File: config.mk
export PLATFORM = asap7
export DESIGN_NAME = uart_rx_axis_bridge
export DESIGN_NICKNAME = d
export VERILOG_FILES = /design/src/rtl/uart_axis_pkg.sv /design/src/rtl/uart_sync_fifo.sv /design/src/rtl/uart_rx_axis_bridge.sv
export SDC_FILE = /design/constraint.sdc
export NUM_CORES = 1
export LEC_CHECK = 0
export BUFFER_PORTS_ARGS = -buffer_cell BUFx2_ASAP7_75t_R
export CORE_MARGIN = 1
export CORE_UTILIZATION = 47
export CORNER = WC
export CTS_CLUSTER_DIAMETER = 10
export DETAILED_ROUTE_END_ITERATION = 16
export MAX_ROUTING_LAYER = M5
export PLACE_DENSITY_LB_ADDON = 0.08
export SLEW_MARGIN = 40
export SYNTH_ARGS = -nofsm -noshare
export SYNTH_HDL_FRONTEND = slang
export SYNTH_SLANG_ARGS = --single-unit
File: constraint.sdc
# times in ps, capacitances in fF
create_clock -name clk -period 670 [get_ports clk]
set_clock_uncertainty 5 [all_clocks]
set_input_delay 33.5 -clock clk [delete_from_list [all_inputs] [get_ports clk]]
set_output_delay 33.5 -clock clk [all_outputs]
set_load 5 [all_outputs]
File: src/rtl/uart_axis_pkg.sv
// Shared definitions for the UART-RX to AXI4-Stream bridge.
//   DATA_BITS_DEF : default received byte width
//   ENTRY_W       : FIFO entry width for the default byte width ({last, data})
//   entry_w()     : FIFO entry width for an arbitrary byte width
//   level_w()     : width of an occupancy counter able to hold 0..depth
package uart_axis_pkg;

  localparam int DATA_BITS_DEF = 8;
  localparam int ENTRY_W       = DATA_BITS_DEF + 1;

  function automatic int entry_w(input int data_bits);
    return data_bits + 1;
  endfunction

  function automatic int level_w(input int depth);
    return $clog2(depth) + 1;
  endfunction

endpackage

File: src/rtl/uart_sync_fifo.sv
// Generic single-clock first-word-fall-through FIFO.
//   clk, rst : clock, asynchronous active-high reset
//   push     : write wdata (accepted when not full, or when full with a pop)
//   pop      : remove the head entry (ignored when empty)
//   wdata    : entry to write
//   rdata    : head entry, valid whenever empty=0
//   full     : level == DEPTH
//   empty    : level == 0
//   level    : occupancy, 0..DEPTH
// Handshake: an entry moves only on the clock edge where push (or pop) is
// high and the FIFO can honour it; the head is never altered by a push.
module uart_sync_fifo
  import uart_axis_pkg::*;
#(
  parameter int W     = ENTRY_W,
  parameter int DEPTH = 16
) (
  input  logic                      clk,
  input  logic                      rst,
  input  logic                      push,
  input  logic                      pop,
  input  logic [W-1:0]              wdata,
  output logic [W-1:0]              rdata,
  output logic                      full,
  output logic                      empty,
  output logic [level_w(DEPTH)-1:0] level
);

  localparam int PW = $clog2(DEPTH);
  localparam int LW = level_w(DEPTH);

  logic [W-1:0]  mem_q [DEPTH];
  logic [W-1:0]  mem_d [DEPTH];
  logic [PW-1:0] wr_ptr_q, wr_ptr_d;
  logic [PW-1:0] rd_ptr_q, rd_ptr_d;
  logic [LW-1:0] level_q, level_d;
  logic          do_push, do_pop;

  assign full  = (level_q == LW'(DEPTH));
  assign empty = (level_q == '0);
  assign level = level_q;
  assign rdata = mem_q[rd_ptr_q];

  // A push into a full FIFO is legal only when the head leaves the same cycle.
  assign do_pop  = pop & ~empty;
  assign do_push = push & (~full | do_pop);

  always_comb begin
    mem_d = mem_q;
    if (do_push) mem_d[wr_ptr_q] = wdata;
  end

  always_comb begin
    wr_ptr_d = wr_ptr_q;
    rd_ptr_d = rd_ptr_q;
    level_d  = level_q;
    if (do_push) wr_ptr_d = wr_ptr_q + PW'(1);
    if (do_pop)  rd_ptr_d = rd_ptr_q + PW'(1);
    case ({do_push, do_pop})
      2'b10:   level_d = level_q + LW'(1);
      2'b01:   level_d = level_q - LW'(1);
      default: level_d = level_q;
    endcase
  end

  // Storage has no reset: contents are only observable while level != 0.
  always_ff @(posedge clk) begin
    mem_q <= mem_d;
  end

  always_ff @(posedge clk or posedge rst) begin
    if (rst) begin
      wr_ptr_q <= '0;
      rd_ptr_q <= '0;
      level_q  <= '0;
    end else begin
      wr_ptr_q <= wr_ptr_d;
      rd_ptr_q <= rd_ptr_d;
      level_q  <= level_d;
    end
  end

endmodule

File: src/rtl/uart_rx_axis_bridge.sv
// Buffers bytes from a UART receiver and presents them as an AXI4-Stream
// master, marking TLAST every PKT_LEN accepted bytes and accounting for
// bytes dropped because the FIFO was full.
//   clk, rst      : clock, asynchronous active-high reset
//   rx_data       : received byte
//   rx_valid      : one-cycle pulse qualifying rx_data
//   m_axis_tdata  : stream data (head of FIFO, 0 when idle)
//   m_axis_tvalid : stream valid (FIFO not empty)
//   m_axis_tready : consumer ready
//   m_axis_tlast  : end of packet
//   level         : FIFO occupancy
//   overflow      : sticky drop flag
//   drop_cnt      : saturating count of dropped bytes
//   clr_ovf       : one-cycle pulse clearing overflow and drop_cnt
// Handshake: a byte transfers on every edge where m_axis_tvalid and
// m_axis_tready are both high; while tvalid is high and tready low, tdata,
// tlast and tvalid hold. The receiver side cannot stall, so a byte arriving
// when the FIFO is full and nothing leaves is dropped.
module uart_rx_axis_bridge
  import uart_axis_pkg::*;
#(
  parameter int DATA_BITS = DATA_BITS_DEF,
  parameter int DEPTH     = 16,
  parameter int PKT_LEN   = 16,
  parameter int DROP_W    = 8
) (
  input  logic                      clk,
  input  logic                      rst,
  input  logic [DATA_BITS-1:0]      rx_data,
  input  logic                      rx_valid,
  output logic [DATA_BITS-1:0]      m_axis_tdata,
  output logic                      m_axis_tvalid,
  input  logic                      m_axis_tready,
  output logic                      m_axis_tlast,
  output logic [level_w(DEPTH)-1:0] level,
  output logic                      overflow,
  output logic [DROP_W-1:0]         drop_cnt,
  input  logic                      clr_ovf
);

  localparam int EW  = entry_w(DATA_BITS);
  localparam int PCW = (PKT_LEN > 1) ? $clog2(PKT_LEN) : 1;
  localparam logic [DROP_W-1:0] DROP_MAX = {DROP_W{1'b1}};

  logic [PCW-1:0]    pkt_cnt_q, pkt_cnt_d;
  logic              overflow_q, overflow_d;
  logic [DROP_W-1:0] drop_cnt_q, drop_cnt_d;

  logic [EW-1:0] head;
  logic [EW-1:0] wr_entry;
  logic          fifo_full, fifo_empty;
  logic          push, pop, drop, last;

  assign m_axis_tvalid = ~fifo_empty;
  assign pop           = m_axis_tvalid & m_axis_tready;
  assign push          = rx_valid & (~fifo_full | pop);
  assign drop          = rx_valid & fifo_full & ~pop;
  assign last          = (pkt_cnt_q == PCW'(PKT_LEN - 1));
  assign wr_entry      = {last, rx_data};

  // FIFO storage is unreset, so mask the head while idle to present zeros.
  assign m_axis_tdata  = m_axis_tvalid ? head[DATA_BITS-1:0] : '0;
  assign m_axis_tlast  = m_axis_tvalid & head[DATA_BITS];
  assign overflow      = overflow_q;
  assign drop_cnt      = drop_cnt_q;

  uart_sync_fifo #(
    .W     (EW),
    .DEPTH (DEPTH)
  ) u_fifo (
    .clk   (clk),
    .rst   (rst),
    .push  (push),
    .pop   (pop),
    .wdata (wr_entry),
    .rdata (head),
    .full  (fifo_full),
    .empty (fifo_empty),
    .level (level)
  );

  always_comb begin
    pkt_cnt_d  = pkt_cnt_q;
    overflow_d = overflow_q;
    drop_cnt_d = drop_cnt_q;

    // Only accepted bytes count toward packet boundaries.
    if (push) pkt_cnt_d = last ? '0 : pkt_cnt_q + PCW'(1);

    if (clr_ovf) begin
      overflow_d = 1'b0;
      drop_cnt_d = '0;
    end

    // A drop in the same cycle as a clear wins: the new drop is counted.
    if (drop) begin
      overflow_d = 1'b1;
      if (clr_ovf)                     drop_cnt_d = DROP_W'(1);
      else if (drop_cnt_q != DROP_MAX) drop_cnt_d = drop_cnt_q + DROP_W'(1);
    end
  end

  always_ff @(posedge clk or posedge rst) begin
    if (rst) begin
      pkt_cnt_q  <= '0;
      overflow_q <= 1'b0;
      drop_cnt_q <= '0;
    end else begin
      pkt_cnt_q  <= pkt_cnt_d;
      overflow_q <= overflow_d;
      drop_cnt_q <= drop_cnt_d;
    end
  end

endmodule

File: asap7_excerpts/config.mk
# From asap7/config.mk (excerpt)
# A value set with ?= is a default, which the design's own settings replace.
export DONT_USE_CELLS          = *x1p*_ASAP7* *xp*_ASAP7*
export DONT_USE_CELLS          += SDF* ICG*
export MIN_ROUTING_LAYER       ?= M2
export MIN_CLK_ROUTING_LAYER   ?= M4
export MAX_ROUTING_LAYER       ?= M7
File: asap7_excerpts/tech.lef
# From asap7/lef/asap7_tech_1x_201209.lef (excerpt)
LAYER M2
  TYPE ROUTING ;
  DIRECTION HORIZONTAL ;
  WIDTH 0.018 ;
  PITCH 0.045 0.036 ;
END M2
LAYER M3
  TYPE ROUTING ;
  DIRECTION VERTICAL ;
  PITCH 0.036 ;
  WIDTH 0.018 ;
END M3
LAYER M4
  TYPE ROUTING ;
  DIRECTION HORIZONTAL ;
  PITCH 0.048 ;
  WIDTH 0.024 ;
END M4
LAYER M5
  TYPE ROUTING ;
  DIRECTION VERTICAL ;
  PITCH 0.048 ;
  WIDTH 0.024 ;
END M5
LAYER M6
  TYPE ROUTING ;
  DIRECTION HORIZONTAL ;
  PITCH 0.064 ;
  WIDTH 0.032 ;
END M6
LAYER M7
  TYPE ROUTING ;
  DIRECTION VERTICAL ;
  PITCH 0.064 ;
  WIDTH 0.032 ;
  TYPE ROUTING ;
  DIRECTION VERTICAL ;
END M7
# From asap7/lef/asap7sc7p5t_28_R_1x_220121a.lef (excerpt)
SITE asap7sc7p5t
  CLASS CORE ;
  SIZE 0.054 BY 0.270 ;
END asap7sc7p5t
File: asap7_excerpts/setRC.tcl
# From asap7/setRC.tcl (excerpt)
# Resistance in kohm and capacitance in fF, per um of wire. Final timing uses extracted values instead.
set_layer_rc -layer M2 -resistance 4.62311E-02 -capacitance 1.84542E-01
set_layer_rc -layer M3 -resistance 3.63251E-02 -capacitance 1.53955E-01
set_layer_rc -layer M4 -resistance 2.03083E-02 -capacitance 1.89434E-01
set_layer_rc -layer M5 -resistance 1.93005E-02 -capacitance 1.71593E-01
set_layer_rc -layer M6 -resistance 1.18619E-02 -capacitance 1.76146E-01
set_layer_rc -layer M7 -resistance 1.25311E-02 -capacitance 1.47030E-01
set_wire_rc -signal -resistance 3.23151E-02 -capacitance 1.73323E-01
set_wire_rc -clock -resistance 5.13971E-02 -capacitance 1.44549E-01
File: asap7_excerpts/cells.lib
/* Parts of the Liberty data used for synthesis and timing (excerpt, values as in the source). It
   holds, for a selection of cell families, the type with the most instances after synthesis of run
   1. Some cells of the worst setup path after layout of run 1 are included. Delay tables are given
   for some arcs of that path. Units and nominal conditions, the same in each file, are given once.
   Everything else is left out. */
/* asap7/lib/NLDM/asap7sc7p5t_AO_RVT_SS_nldm_211120.lib.gz */
library (asap7sc7p5t_AO_RVT_SS_nldm_211120) {
  delay_model : table_lookup;
  capacitive_load_unit (1,ff);
  leakage_power_unit : "1pW";
  time_unit : "1ps";
  voltage_unit : "1V";
  nom_temperature : 100;
  nom_voltage : 0.63;
  operating_conditions (PVT_0P63V_100C) {
    process : 1;
    temperature : 100;
    voltage : 0.63;
  }
  cell (AO21x1_ASAP7_75t_R) {
    area : 0.08748;
    leakage_power () {
      value : 1595.57;
    }
    pin (Y) {
      direction : output;
      function : "(A1 * A2) + (B)";
      max_capacitance : 46.08;
    }
    pin (A1) {
      direction : input;
      capacitance : 0.514506;
    }
    pin (A2) {
      direction : input;
      capacitance : 0.528252;
    }
    pin (B) {
      direction : input;
      capacitance : 0.529141;
    }
  }
}
/* asap7/lib/NLDM/asap7sc7p5t_SEQ_RVT_SS_nldm_220123.lib */
library (asap7sc7p5t_SEQ_RVT_SS_nldm_220123) {
  lu_table_template (delay_template_7x7) {
    variable_1 : input_net_transition;
    variable_2 : total_output_net_capacitance;
  }
  cell (DFFASRHQNx1_ASAP7_75t_R) {
    area : 0.37908;
    pin (QN) {
      direction : output;
      function : "IQN";
      max_capacitance : 46.08;
      timing () {
        related_pin : "CLK";
        timing_sense : non_unate;
        timing_type : rising_edge;
        cell_fall (delay_template_7x7) {
          index_1 ("5, 10, 20, 40, 80, 160, 320");
          index_2 ("0.72, 1.44, 2.88, 5.76, 11.52, 23.04, 46.08");
          values ( \
            "80.3453, 89.6984, 103.894, 124.444, 157.11, 215.258, 327.35", \
            "82.1774, 91.5516, 105.75, 126.286, 158.988, 217.08, 329.112", \
            "85.879, 95.2297, 109.433, 129.978, 162.66, 220.817, 332.963", \
            "92.7843, 102.134, 116.347, 136.878, 169.595, 227.733, 339.94", \
            "103.8, 113.186, 127.4, 147.952, 180.674, 238.76, 350.848", \
            "119.48, 128.851, 143.06, 163.615, 196.357, 254.443, 366.515", \
            "141.763, 151.05, 165.217, 185.76, 218.484, 276.574, 388.898" \
          );
        }
      }
    }
    pin (CLK) {
      direction : input;
      capacitance : 0.433982;
    }
    pin (D) {
      direction : input;
      capacitance : 0.527811;
    }
    pin (RESETN) {
      direction : input;
      capacitance : 0.704025;
    }
    pin (SETN) {
      direction : input;
      capacitance : 1.02641;
    }
    ff (IQN,IQNN) {
      clear : "!SETN";
      clocked_on : "CLK";
      next_state : "!D";
      preset : "!RESETN";
    }
  }
  cell (DFFHQNx1_ASAP7_75t_R) {
    area : 0.2916;
    leakage_power () {
      value : 3148.24;
    }
    pin (QN) {
      direction : output;
      function : "IQN";
      max_capacitance : 46.08;
    }
    pin (CLK) {
      direction : input;
      capacitance : 0.446638;
    }
    pin (D) {
      direction : input;
      capacitance : 0.524726;
    }
    ff (IQN,IQNN) {
      clocked_on : "CLK";
      next_state : "!D";
    }
  }
}
/* asap7/lib/NLDM/asap7sc7p5t_SIMPLE_RVT_SS_nldm_211120.lib.gz */
library (asap7sc7p5t_SIMPLE_RVT_SS_nldm_211120) {
  lu_table_template (delay_template_7x7_x1) {
    variable_1 : input_net_transition;
    variable_2 : total_output_net_capacitance;
  }
  cell (AND5x1_ASAP7_75t_R) {
    area : 0.11664;
    pin (Y) {
      direction : output;
      function : "(A * B * C * D * E)";
      max_capacitance : 368.64;
      timing () {
        related_pin : "E";
        timing_sense : positive_unate;
        timing_type : combinational;
        cell_fall (delay_template_7x7_x1) {
          index_1 ("5, 10, 20, 40, 80, 160, 320");
          index_2 ("5.76, 11.52, 23.04, 46.08, 92.16, 184.32, 368.64");
          values ( \
            "59.0648, 87.3667, 143.361, 254.913, 477.758, 923.117, 1813.26", \
            "60.9127, 89.2043, 145.199, 256.753, 479.598, 924.957, 1815.09", \
            "64.2573, 92.5455, 148.555, 260.11, 482.956, 928.192, 1818.46", \
            "71.6681, 99.9567, 155.967, 267.554, 490.373, 935.61, 1825.87", \
            "84.4252, 112.845, 168.8, 280.406, 503.154, 948.455, 1838.71", \
            "103.256, 131.67, 187.692, 299.194, 521.976, 967.278, 1857.54", \
            "128.181, 156.694, 212.727, 324.497, 547.275, 992.502, 1882.74" \
          );
        }
      }
    }
    pin (A) {
      direction : input;
      capacitance : 0.481024;
    }
    pin (B) {
      direction : input;
      capacitance : 0.433086;
    }
    pin (C) {
      direction : input;
      capacitance : 0.431762;
    }
    pin (D) {
      direction : input;
      capacitance : 0.431474;
    }
    pin (E) {
      direction : input;
      capacitance : 0.469494;
    }
  }
  cell (NAND2x1_ASAP7_75t_R) {
    area : 0.08748;
    leakage_power () {
      value : 1019.9;
    }
    pin (Y) {
      direction : output;
      function : "(!A) + (!B)";
      max_capacitance : 46.08;
    }
    pin (A) {
      direction : input;
      capacitance : 0.924899;
    }
    pin (B) {
      direction : input;
      capacitance : 0.924444;
    }
  }
}
# Cells and area after synthesis of run 1, for the excerpt's cell types
# synth_cell_usage
lib_cell	count	total_area_um2
DFFHQNx1	144	41.990
AO21x1	130	11.372
NAND2x1	107	9.360
DFFASRHQNx1	26	9.856
AND5x1	2	0.233
other types (30)	512	45.519
total	921	118.331

# Cell delays on the worst setup path of the routed design of run 1
# Extracted parasitics: loads include the wires, and delays are computed at the effective capacitance, not at the whole load.
# layout_path_start
kind	register to output
launch_clock_arrival_ps	124.6
# layout_arcs
lib_cell	arc	edges	input_wire_delay_ps	in_slew_ps	fanout	output_load_fF	cell_delay_ps	out_arrival_ps
DFFASRHQNx1	CLK->QN	rise->fall	0.0	23.9	6	4.33	120.8	245.4
AND5x1	E->Y	fall->fall	0.7	77.2	2	2.00	64.9	311.0
BUFx2	A->Y	fall->fall	0.2	27.7	3	3.02	40.5	351.7
INVx1	A->Y	fall->rise	0.6	23.1	3	2.55	28.3	380.6
AND3x1	C->Y	rise->rise	0.1	42.6	9	6.37	80.3	461.0
OA21x2	B->Y	rise->rise	0.7	102.2	1	1.24	50.9	512.6
AO221x1	C->Y	rise->rise	0.2	19.7	1	1.21	34.0	546.8
BUFx2	A->Y	rise->rise	0.2	29.5	1	5.18	45.9	592.9
# layout_path_end
t_arrival_ps	593.4
t_required_ps	631.5
setup_slack_ps	38.1

==> impl_metrics.yaml, run 1 <==
status:
  status: "finished, final reports clean"
placement:
  io_buffers: 36
  place_congestion: 0.6146
  dpl.hpwl_mm: 1.659
setup_path:
  critPathMostFrequentCell: "BUFx2"
  worst-path-buf-inv: 3
  critPathRequiredTime_ps: 632
  cp_slowest_cell: "DFFASRHQNx1"
  arrival_ps: 593
  reg2reg_depth: 10
  crit_path_start_kind: "flop"
  crit_type: "flop to output port"
  r2r_end: "u_fifo.level[3]"
  endpoint: "m_axis_tdata[0]"
  crit_start: "u_fifo.level[3]"
  crit_path_end_kind: "output port"
  crit_family: "simple AND/OR/NAND/NOR gates"
  reg2reg_from: "u_fifo.level[3]"
  crit_chain: "AND5x1 -> BUFx2 -> INVx1 -> AND3x1 -> OA21x2 -> AO221x1 -> BUFx2"
  rrSetupSlack_ps: 74
  max_stage_delay_ps: 121
  cp_max_fo: 9
  cp.depth: 7
timing:
  fin_hold_ws_ps: 6.003
  setup_viol: 0
  slew_headroom_pct: 49.72
  slew_viol_final: 0
  hold_viol: 0
  fmax_ghz: 1.582
  rsz0062_at_grt: "no"
  tightest_slew_ps: 160.9
  fin_crit_ps: 631.9
  finalSetupTns_ps: 0
  post-route-period-util_pct: 94.32
yosys:
  yosys.area_share.simple_pct: 22.61
  synth_seq_cells: 170
  synth_area_leaders: "DFFHQNx1 35%, AO21x1 9.6%, DFFASRHQNx1 8.3%"
  synthAdderAreaFrac_pct: 0.3450
  synth_comb_area_leader: "compound AO/OA/AOI/OAI gates"
  ys_async_sr_fraction_pct: 15.29
  syn-cell-area_um2: 118.3
  syn-instance-count: 921
  yosys.area.top_type_share_pct: 35.49
  ys_types: 35
  synth-compound-area-share_pct: 23.00
  ys.flop_type: "DFFHQNx1"
  ys_warn_count: 1
  synth_xor_xnor_area_share_pct: 1.897
  seq_area_frac_synth_pct: 43.81
  avgSynthCellArea_um2: 0.1285
  synth_top_cell_by_area: "DFFHQNx1"
routing:
  drt-total-wl_mm: 2.447
  wl_per_cell_um: 2.177
  wl_m3_mm: 1.175
  wl_m4_um: 149
  vias: 8106
  viasPerCell: 7.212
  drt_first_pass_iters: 4
  ant_nets: 0
  highest_layer: "M5"
  m2_length_mm: 1.083
  drc: 0
  drt-initial-drc-count: 177
clock_network:
  clockRootBuffer: "BUFx4"
  clockBufferDepth: 2
  numClockSinks: 170
  htree_levels: 4
  cts_tree: "done"
  cts_made_buffers: 17
  clk_pin_slew_ps: 26
  cts_resized: 0
  clk_latency_ps: 127
pwr:
  seqPwrFrac_pct: 38.5
  switching_power_uw: 461.7
  peakVddDrop_v: 0.004179
  power_density_nw_per_um2: 10110
  swShare_pct: 34.69
  comb_power_share_pct: 45.2
  clockPowerShare_pct: 16.3
  leakagePower_nw: 1459
  p_int_uw: 867.6
layout:
  mostFrequentLayoutCell: "DFFHQNx1"
  area_delta_synth_final_pct: 11.23
  fin_util_pct: 53.12
  mostFrequentLayoutCells: "144 x DFFHQNx1, 130 x AO21x1, 107 x NAND2x1"
  diodes: 0
  final_nets: 1011
  drive_gt1_share_pct: 27.68
grt:
  overflow: 0
  grt_pass1_vias: 7292
  grt_max_degree: 81
  grt_pass1_wl_mm: 3.817
  grt_util_all_layers_pct: 12.11
die:
  rows: 58
  die_area_um2: 319.2
  initial_core_util_pct: 47.76
  core-area_um2: 247.8
  die_width_um: 17.87
  die_h_um: 17.87
  io_pins: 37
worst_hold_path:
  hp-start: "rx_data[1]"
  min_path_type: "primary input to flop"
job:
  cap_viol_max_count: 0
-- flip-flops by register name (all words and copies together) (netlist names) --
name	cells
u_fifo.mem_q	144
drop_cnt	8
u_fifo.level	5
pkt_cnt_q	4
u_fifo.rd_ptr_q	4
u_fifo.wr_ptr_q	4
overflow	1
-- metal layers --
metal,GRT usage [%],vias to the layer above
M1,-,3203
M2,23.76,4512
M3,17.97,353
M4,1.802,38
M5,1.938,0
M6,-,0
M7,-,-
-- cell type report --
class                           instances  area [µm²]
Fill cell                            1285       116.2
Sequential cell                       170       51.85
Timing Repair Buffer                   98       8.573
Clock inverter                          7      0.6269
Tap cell                              116       3.383
Clock buffer                           24       5.001
Multi-Input combinational cell        582       56.63
Tie cell                               26       1.137
Inverter                              101       4.418
-- cells in the mapped netlist, types with 7 or more instances --
| library cell | n |
|---|---|
| AO21x1 | 130 |
| OA211x2 | 64 |
| NOR2x1 | 73 |
| OR4x1 | 13 |
| INVx1 | 101 |
| AO221x1 | 9 |
| BUFx2 | 56 |
| DFFHQNx1 | 144 |
| OA21x2 | 50 |
| DFFASRHQNx1 | 26 |
| XNOR2x2 | 11 |
| AND3x1 | 67 |
| AND2x2 | 13 |
| BUFx3 | 7 |
| NAND2x1 | 107 |
| OR3x1 | 9 |
-- worst min path at each step --
stage                     cells past startpoint  slack [ps]                to
after floorplan                               2          55       drop_cnt[5]
after global placement                        2          60       drop_cnt[7]
after detailed placement                      2          62       drop_cnt[7]
after CTS                                     3           3  u_fifo.mem_q[59]
after global routing                          3           1  u_fifo.mem_q[19]
final                                         3           6  u_fifo.mem_q[28]
-- power groups by stage --
stage / sequential, mW / combinational [mW] / clock, mW
global route: 0.519 / 0.628 / 0.226
CTS: 0.513 / 0.583 / 0.219
global placement: 0.520 / 0.568 / 0
finish: 0.513 / 0.601 / 0.217
detailed placement: 0.521 / 0.579 / 0
floorplan: 0.513 / 0.497 / 0
-- metrics by stage --
stage                     setup WS, ps  instances  cell area (µm²)  total power, mW
after global routing             19.48       1124            131.6            1.374
after detailed placement         84.65       1065            122.9            1.100
final                            38.06       1124            131.6            1.331
after CTS                        29.79       1114            129.8            1.316
after floorplan                  51.28        946            119.4            1.010
after global placement           97.20       1049            121.5            1.087
-- worst min-delay path, stage by stage --
cell and delay (ps):
BUFx2 23, BUFx2 55, AO21x1 45
-- cell families (layout without fill, tap and decap cells) --
group | after synthesis | count (layout)
simple gates | 298 | 298
other cells | 1 | 26
buf+inv | 168 | 230
fa+ha+maj | 2 | 2
compound gates | 268 | 268
flops | 170 | 170
xor+xnor | 14 | 14
-- timing repair --
action                    4_1_cts  5_1_grt
hold endpoints to repair      158        6
hold buffers                   18        2
setup buffers                   0        0
Power figures use the tool's default switching activity.
==> run 2, diff against run 1 <==
BUFFER_PORTS_ARGS = unset   (was -buffer_cell BUFx2_ASAP7_75t_R)
DONT_BUFFER_PORTS = 1   (was unset)
==> run 2 against run 1 <==
Effect of this change:
- maximum frequency decreased by 1.2%
- worst setup slack got worse by 8.0 ps
- largest power group unchanged
- sequential share of layout area increased by 0.47 points
- sequential power about the same
==> impl_metrics.yaml, run 2 (synthesis results as in run 1) <==
status:
  status: "finished, final reports clean"
setup_path:
  rrSetupSlack_ps: 72
  critPathRequiredTime_ps: 632
  crit_start: "u_fifo.rd_ptr_q[0]"
  endpoint: "m_axis_tlast"
  reg2reg_from: "u_fifo.level[2]"
  cp_max_fo: 14
  crit_path_end_kind: "output port"
  crit_type: "flop to output port"
  arrival_ps: 601
  r2r_end: "u_fifo.level[3]"
  reg2reg_depth: 10
  crit_path_start_kind: "flop"
timing:
  slew_viol_final: 0
  fmax_ghz: 1.563
  hold_viol: 0
  tightest_slew_ps: 173.4
  fin_crit_ps: 639.9
  slew_headroom_pct: 45.81
  rsz0062_at_grt: "no"
  fin_ws_ps: 30.07
  post-route-period-util_pct: 95.51
  setup_viol: 0
  finalSetupTns_ps: 0
worst_hold_path:
  min_path_type: "primary input to flop"
  min_path_cells: 3
layout:
  final_nets: 990
  final_cells: 1104
  mostFrequentLayoutCells: "144 x DFFHQNx1, 130 x AO21x1, 107 x NAND2x1"
  mostFrequentLayoutCell: "DFFHQNx1"
  diodes: 0
  design_area_um2: 130.1
  drive_gt1_share_pct: 26.42
  fillers: 1302
  area_delta_synth_final_pct: 9.919
  largest_reg_flops: 144
  top_register: "u_fifo.mem_q"
pwr:
  power_density_nw_per_um2: 10010
  peakVddDrop_v: 0.003815
  leakagePower_nw: 1410
clock_network:
  clk_pin_slew_ps: 26
  clockBufferDepth: 2
  clk_latency_ps: 126
  numClockSinks: 170
  clockRootBuffer: "BUFx4"
  htree_levels: 4
  cts_setup_buffers: 0
  cts_made_buffers: 17
  cts_tree: "done"
placement:
  io_buffers: 0
  dp.cells: 1027
  placedInstanceArea_um2: 120.8
  preCtsSetupSlack_ps: 83.65
  place_congestion: 0.5926
  dpl.hpwl_mm: 1.655
die:
  die_area_um2: 319.2
  rows: 58
  die_width_um: 17.87
  io_pins: 37
  die_h_um: 17.87
  initial_core_util_pct: 47.76
  core-area_um2: 247.8
routing:
  drt_first_pass_iters: 4
  drt-initial-drc-count: 127
  drc: 0
  viasPerCell: 7.255
  ant_nets: 0
  drt-total-wl_mm: 2.439
  wl_per_cell_um: 2.209
  vias: 8010
grt:
  grt_max_degree: 33
  grt_pass1_wl_mm: 3.809
  grt_pass1_vias: 7277
  grt_util_all_layers_pct: 12.12
  overflow: 0
job:
  cap_viol_max_count: 0
-- run 2: timing repair --
item                                   in CTS  in global routing
hold buffers                               40                  1
gates resized for setup                     0                  2
setup endpoints to repair                   0                  9
endpoints found under the hold margin     172                  7
-- run 2: how the worst min path moves through the flow --
stage,startpoint,to,slack (ps)
finish,rx_data[5],u_fifo.mem_q[23],6
global route,rx_valid,u_fifo.level[3],2
floorplan,clr_ovf,drop_cnt[5],55
global placement,clr_ovf,drop_cnt[5],18
CTS,rx_data[4],u_fifo.mem_q[139],3
detailed placement,clr_ovf,drop_cnt[5],18
-- run 2: layout make-up --
type                       instances  area (µm²)  share of cell area [%]
clock inverter                    10       1.356                   1.042
sequential                       170       51.85                   39.86
tie                               26       1.137                  0.8743
multi-input combinational        582       56.66                   43.56
tap                              116       3.383                   2.601
clock buffer                      22       4.432                   3.408
timing repair buffer              77       6.838                   5.257
inverter                         101       4.418                   3.396
-- run 2: routing by layer --
metal  track usage (%)  routed length [µm]  vias to the layer above  share of wire, %
M7                   -                   0                        -                 0
M6                   -                   0                        0                 0
M5               1.347                  21                        0              0.86
M4               2.277                 146                       35               6.0
M3               18.77                1192                      324                49
M2               22.96                1078                     4488                44
M1                   -                   -                     3163                 -
-- run 2: per-stage QoR --
| step | util (%) | hold WS (ps) | total power [mW] |
|---|---|---|---|
| after global placement | 47.95 | 18.27 | 1.062 |
| after CTS | 52.28 | 3.363 | 1.303 |
| after detailed placement | 48.76 | 18.48 | 1.085 |
| final | 52.50 | 5.982 | 1.302 |
| after global routing | 52.50 | 1.912 | 1.345 |
| after floorplan | - | 54.64 | 1.010 |
-- run 2: critical path, stage by stage (launching register included) --
cell and delay (ps):
DFFASRHQNx1 154, NOR2x1 86, OA211x2 84, OR4x1 72, AO221x1 77
-- run 2: power breakdown --
group	internal (mW)	switching, mW	leakage [nW]	total, mW
registers	0.436	0.0789	501	0.515
logic	0.290	0.288	802	0.579
clock network	0.114	0.0933	107	0.208
total	0.840	0.460	1410	1.30
==> run 3, diff against run 2 <==
ABC_AREA = 1   (was unset)
==> run 3 against run 2 <==
Effect of this change:
- global-route usage is 0.23 points lower
- core utilization down 1.3 points
- wire length shrank 2.7%
- synthesized area is 0.94% lower
- critical endpoint is now m_axis_tdata[3]
- largest power group unchanged
- worst hold slack got worse by 3.7 ps
- sequential cell count stayed put
==> impl_metrics.yaml, run 3 <==
timing:
  setup_viol: 0
  slew_headroom_pct: 45.61
  slew_viol_final: 0
  fin_crit_ps: 615.9
  post-route-period-util_pct: 91.92
  rsz0062_at_grt: "no"
  fmax_ghz: 1.624
  hold_viol: 0
  fin_hold_ws_ps: 2.327
  finalSetupTns_ps: 0
  tightest_slew_ps: 174.1
layout:
  diodes: 0
  drive_gt1_share_pct: 17.31
  final_nets: 915
  mostFrequentLayoutCells: "315 x AO21x1, 144 x DFFHQNx1, 139 x NOR2x1"
  largest_reg_flops: 144
  fillers: 1223
  mostFrequentLayoutCell: "AO21x1"
  area_delta_synth_final_pct: 7.438
  top_register: "u_fifo.mem_q"
routing:
  drt-total-wl_mm: 2.374
  viasPerCell: 7.354
  m2_length_mm: 1.047
  drt-initial-drc-count: 170
  ant_nets: 0
  wl_per_cell_um: 2.307
  drc: 0
  drt_first_pass_iters: 3
  wl_m4_um: 147
  wl_m3_mm: 1.142
  highest_layer: "M5"
  vias: 7567
placement:
  io_buffers: 0
  place_congestion: 0.5858
  dpl.hpwl_mm: 1.495
grt:
  grt_max_degree: 73
  grt_util_all_layers_pct: 11.89
  grt_pass1_vias: 6984
  grt_pass1_wl_mm: 3.687
  overflow: 0
pwr:
  power_density_nw_per_um2: 10960
  peakVddDrop_v: 0.003722
  seqPwrFrac_pct: 39.2
  clockPowerShare_pct: 15.9
  leakagePower_nw: 1298
  p_int_uw: 887.1
  swShare_pct: 35.62
  switching_power_uw: 491.6
  comb_power_share_pct: 45.0
yosys:
  synth_seq_cells: 170
  ys_async_sr_fraction_pct: 15.29
  yosysMostFrequentCell: "AO21x1"
  syn-cell-area_um2: 117.2
  yosys.area.top_type_share_pct: 35.82
  ys_types: 32
  seq_area_frac_synth_pct: 44.23
  synth_top_cell_by_area: "DFFHQNx1"
  syn-instance-count: 858
  synth_area_leaders: "DFFHQNx1 36%, AO21x1 24%, NOR2x1 10%"
  ys_warn_count: 1
  synth_top_cells_by_count: "315 x AO21x1, 144 x DFFHQNx1, 139 x NOR2x1"
  ys.flop_type: "DFFHQNx1"
  avgSynthCellArea_um2: 0.1366
clock_network:
  cts_made_buffers: 17
  cts_resized: 0
  clk_latency_ps: 128
  cts_tree: "done"
  cts_setup_buffers: 0
  cts_hold_buf: 39
  clockBufferDepth: 2
  numClockSinks: 170
  clockRootBuffer: "BUFx4"
  clk_pin_slew_ps: 26
  htree_levels: 4
setup_path:
  critPathMostFrequentCell: "AO21x1"
  cp_slowest_cell: "DFFASRHQNx1"
  crit_chain: "INVx3 -> BUFx2 -> AO21x1 -> AO21x1 -> AO21x1 -> AO21x1 -> AOI21x1"
  max_stage_delay_ps: 99
  crit_path_end_kind: "output port"
  crit_path_start_kind: "flop"
  reg2reg_depth: 11
  critPathRequiredTime_ps: 632
  cp_max_fo: 21
  arrival_ps: 577
  crit_type: "flop to output port"
worst_hold_path:
  min_path_cells: 3
  min_path_type: "primary input to flop"
die:
  io_pins: 37
  initial_core_util_pct: 47.64
  die_area_um2: 316.6
  rows: 58
  core-area_um2: 246.1
  die_h_um: 17.79
  die_width_um: 17.79
status:
  status: "finished, final reports clean"
job:
  cap_viol_max_count: 0
## run 3: cell count changes in the layout (fill, tap and decap cells not counted), sizes merged, moves of 11 or more
cell   previous run  this run
OA21             50         4
AND3             67         4
OAI21             6        21
AO21            130       331
BUF              99        78
OA211            64         1
INV             109        39
NOR2             74       159
OR4              13         2
NAND2           109        17
## run 3: power by group through the flow
stage | Clock, mW | Combinational [mW] | Sequential, mW
3_3_place_gp | 0 | 0.593 | 0.547
2_1_floorplan | 0 | 0.560 | 0.535
5_1_grt | 0.229 | 0.649 | 0.548
4_1_cts | 0.221 | 0.610 | 0.541
6_report | 0.219 | 0.620 | 0.541
3_5_place_dp | 0 | 0.596 | 0.548
## run 3: logic make-up (layout without fill, tap and decap cells)
group | after synthesis | after routing | synth area share [%]
flops | 170 | 170 | 44.23
fa+ha+maj | 2 | 2 | 0.3483
buf+inv | 88 | 118 | 6.692
compound gates | 372 | 372 | 28.98
other cells | 1 | 26 | 0.03731
simple gates | 212 | 212 | 17.94
xor+xnor | 13 | 13 | 1.779
## run 3: worst max-delay path, delay by kind of cell, from the launching register on
family                 cells  cell delay, ps
buffers and inverters      2             126
flip-flops                 1              99
AO/OA/AOI/OAI              5             218
## run 3: area by class of cell
type / instances / area [µm²] / share of cell area [%]
tie cells: 26 / 1.137 / 0.9030
well taps: 116 / 3.383 / 2.686
inverters: 31 / 1.458 / 1.158
repair buffers: 55 / 4.680 / 3.716
flip-flops and latches: 170 / 51.85 / 41.17
clock inverters: 9 / 1.064 / 0.8451
multi-input cells: 599 / 57.49 / 45.65
clock buffers: 23 / 4.884 / 3.878
## run 3: routing by layer
layer / vias to the layer above / track usage (%)
M1: 2955 / -
M2: 4230 / 22.62
M3: 335 / 18.03
M4: 47 / 2.065
M5: 0 / 1.895
M6: 0 / -
M7: - / -
## run 3: path summary, 6_finish.rpt
check                      slack (ps)          startpoint                  to
max                                54  u_fifo.rd_ptr_q[0]     m_axis_tdata[3]
max in group asynchronous         594                 rst  u_fifo.wr_ptr_q[3]
min                                 2          rx_data[2]     u_fifo.mem_q[2]
max reg2reg                       113     u_fifo.level[0]     u_fifo.level[3]
min reg2reg                        71     u_fifo.mem_q[8]     u_fifo.mem_q[8]
min in group asynchronous           8                 rst            overflow
## run 3: through the flow
step                instances  cell area [µm²]  setup slack (ps)  utilization, %  total power [mW]
CTS                      1023            125.0             52.82           50.79             1.372
global route             1029            125.9             28.07           51.18             1.426
finish                   1029            125.9             54.11           51.18             1.380
global placement          949            115.9             131.7           47.10             1.140
detailed placement        952            116.2             120.2           47.22             1.144
floorplan                 883            118.3             152.6               -             1.094
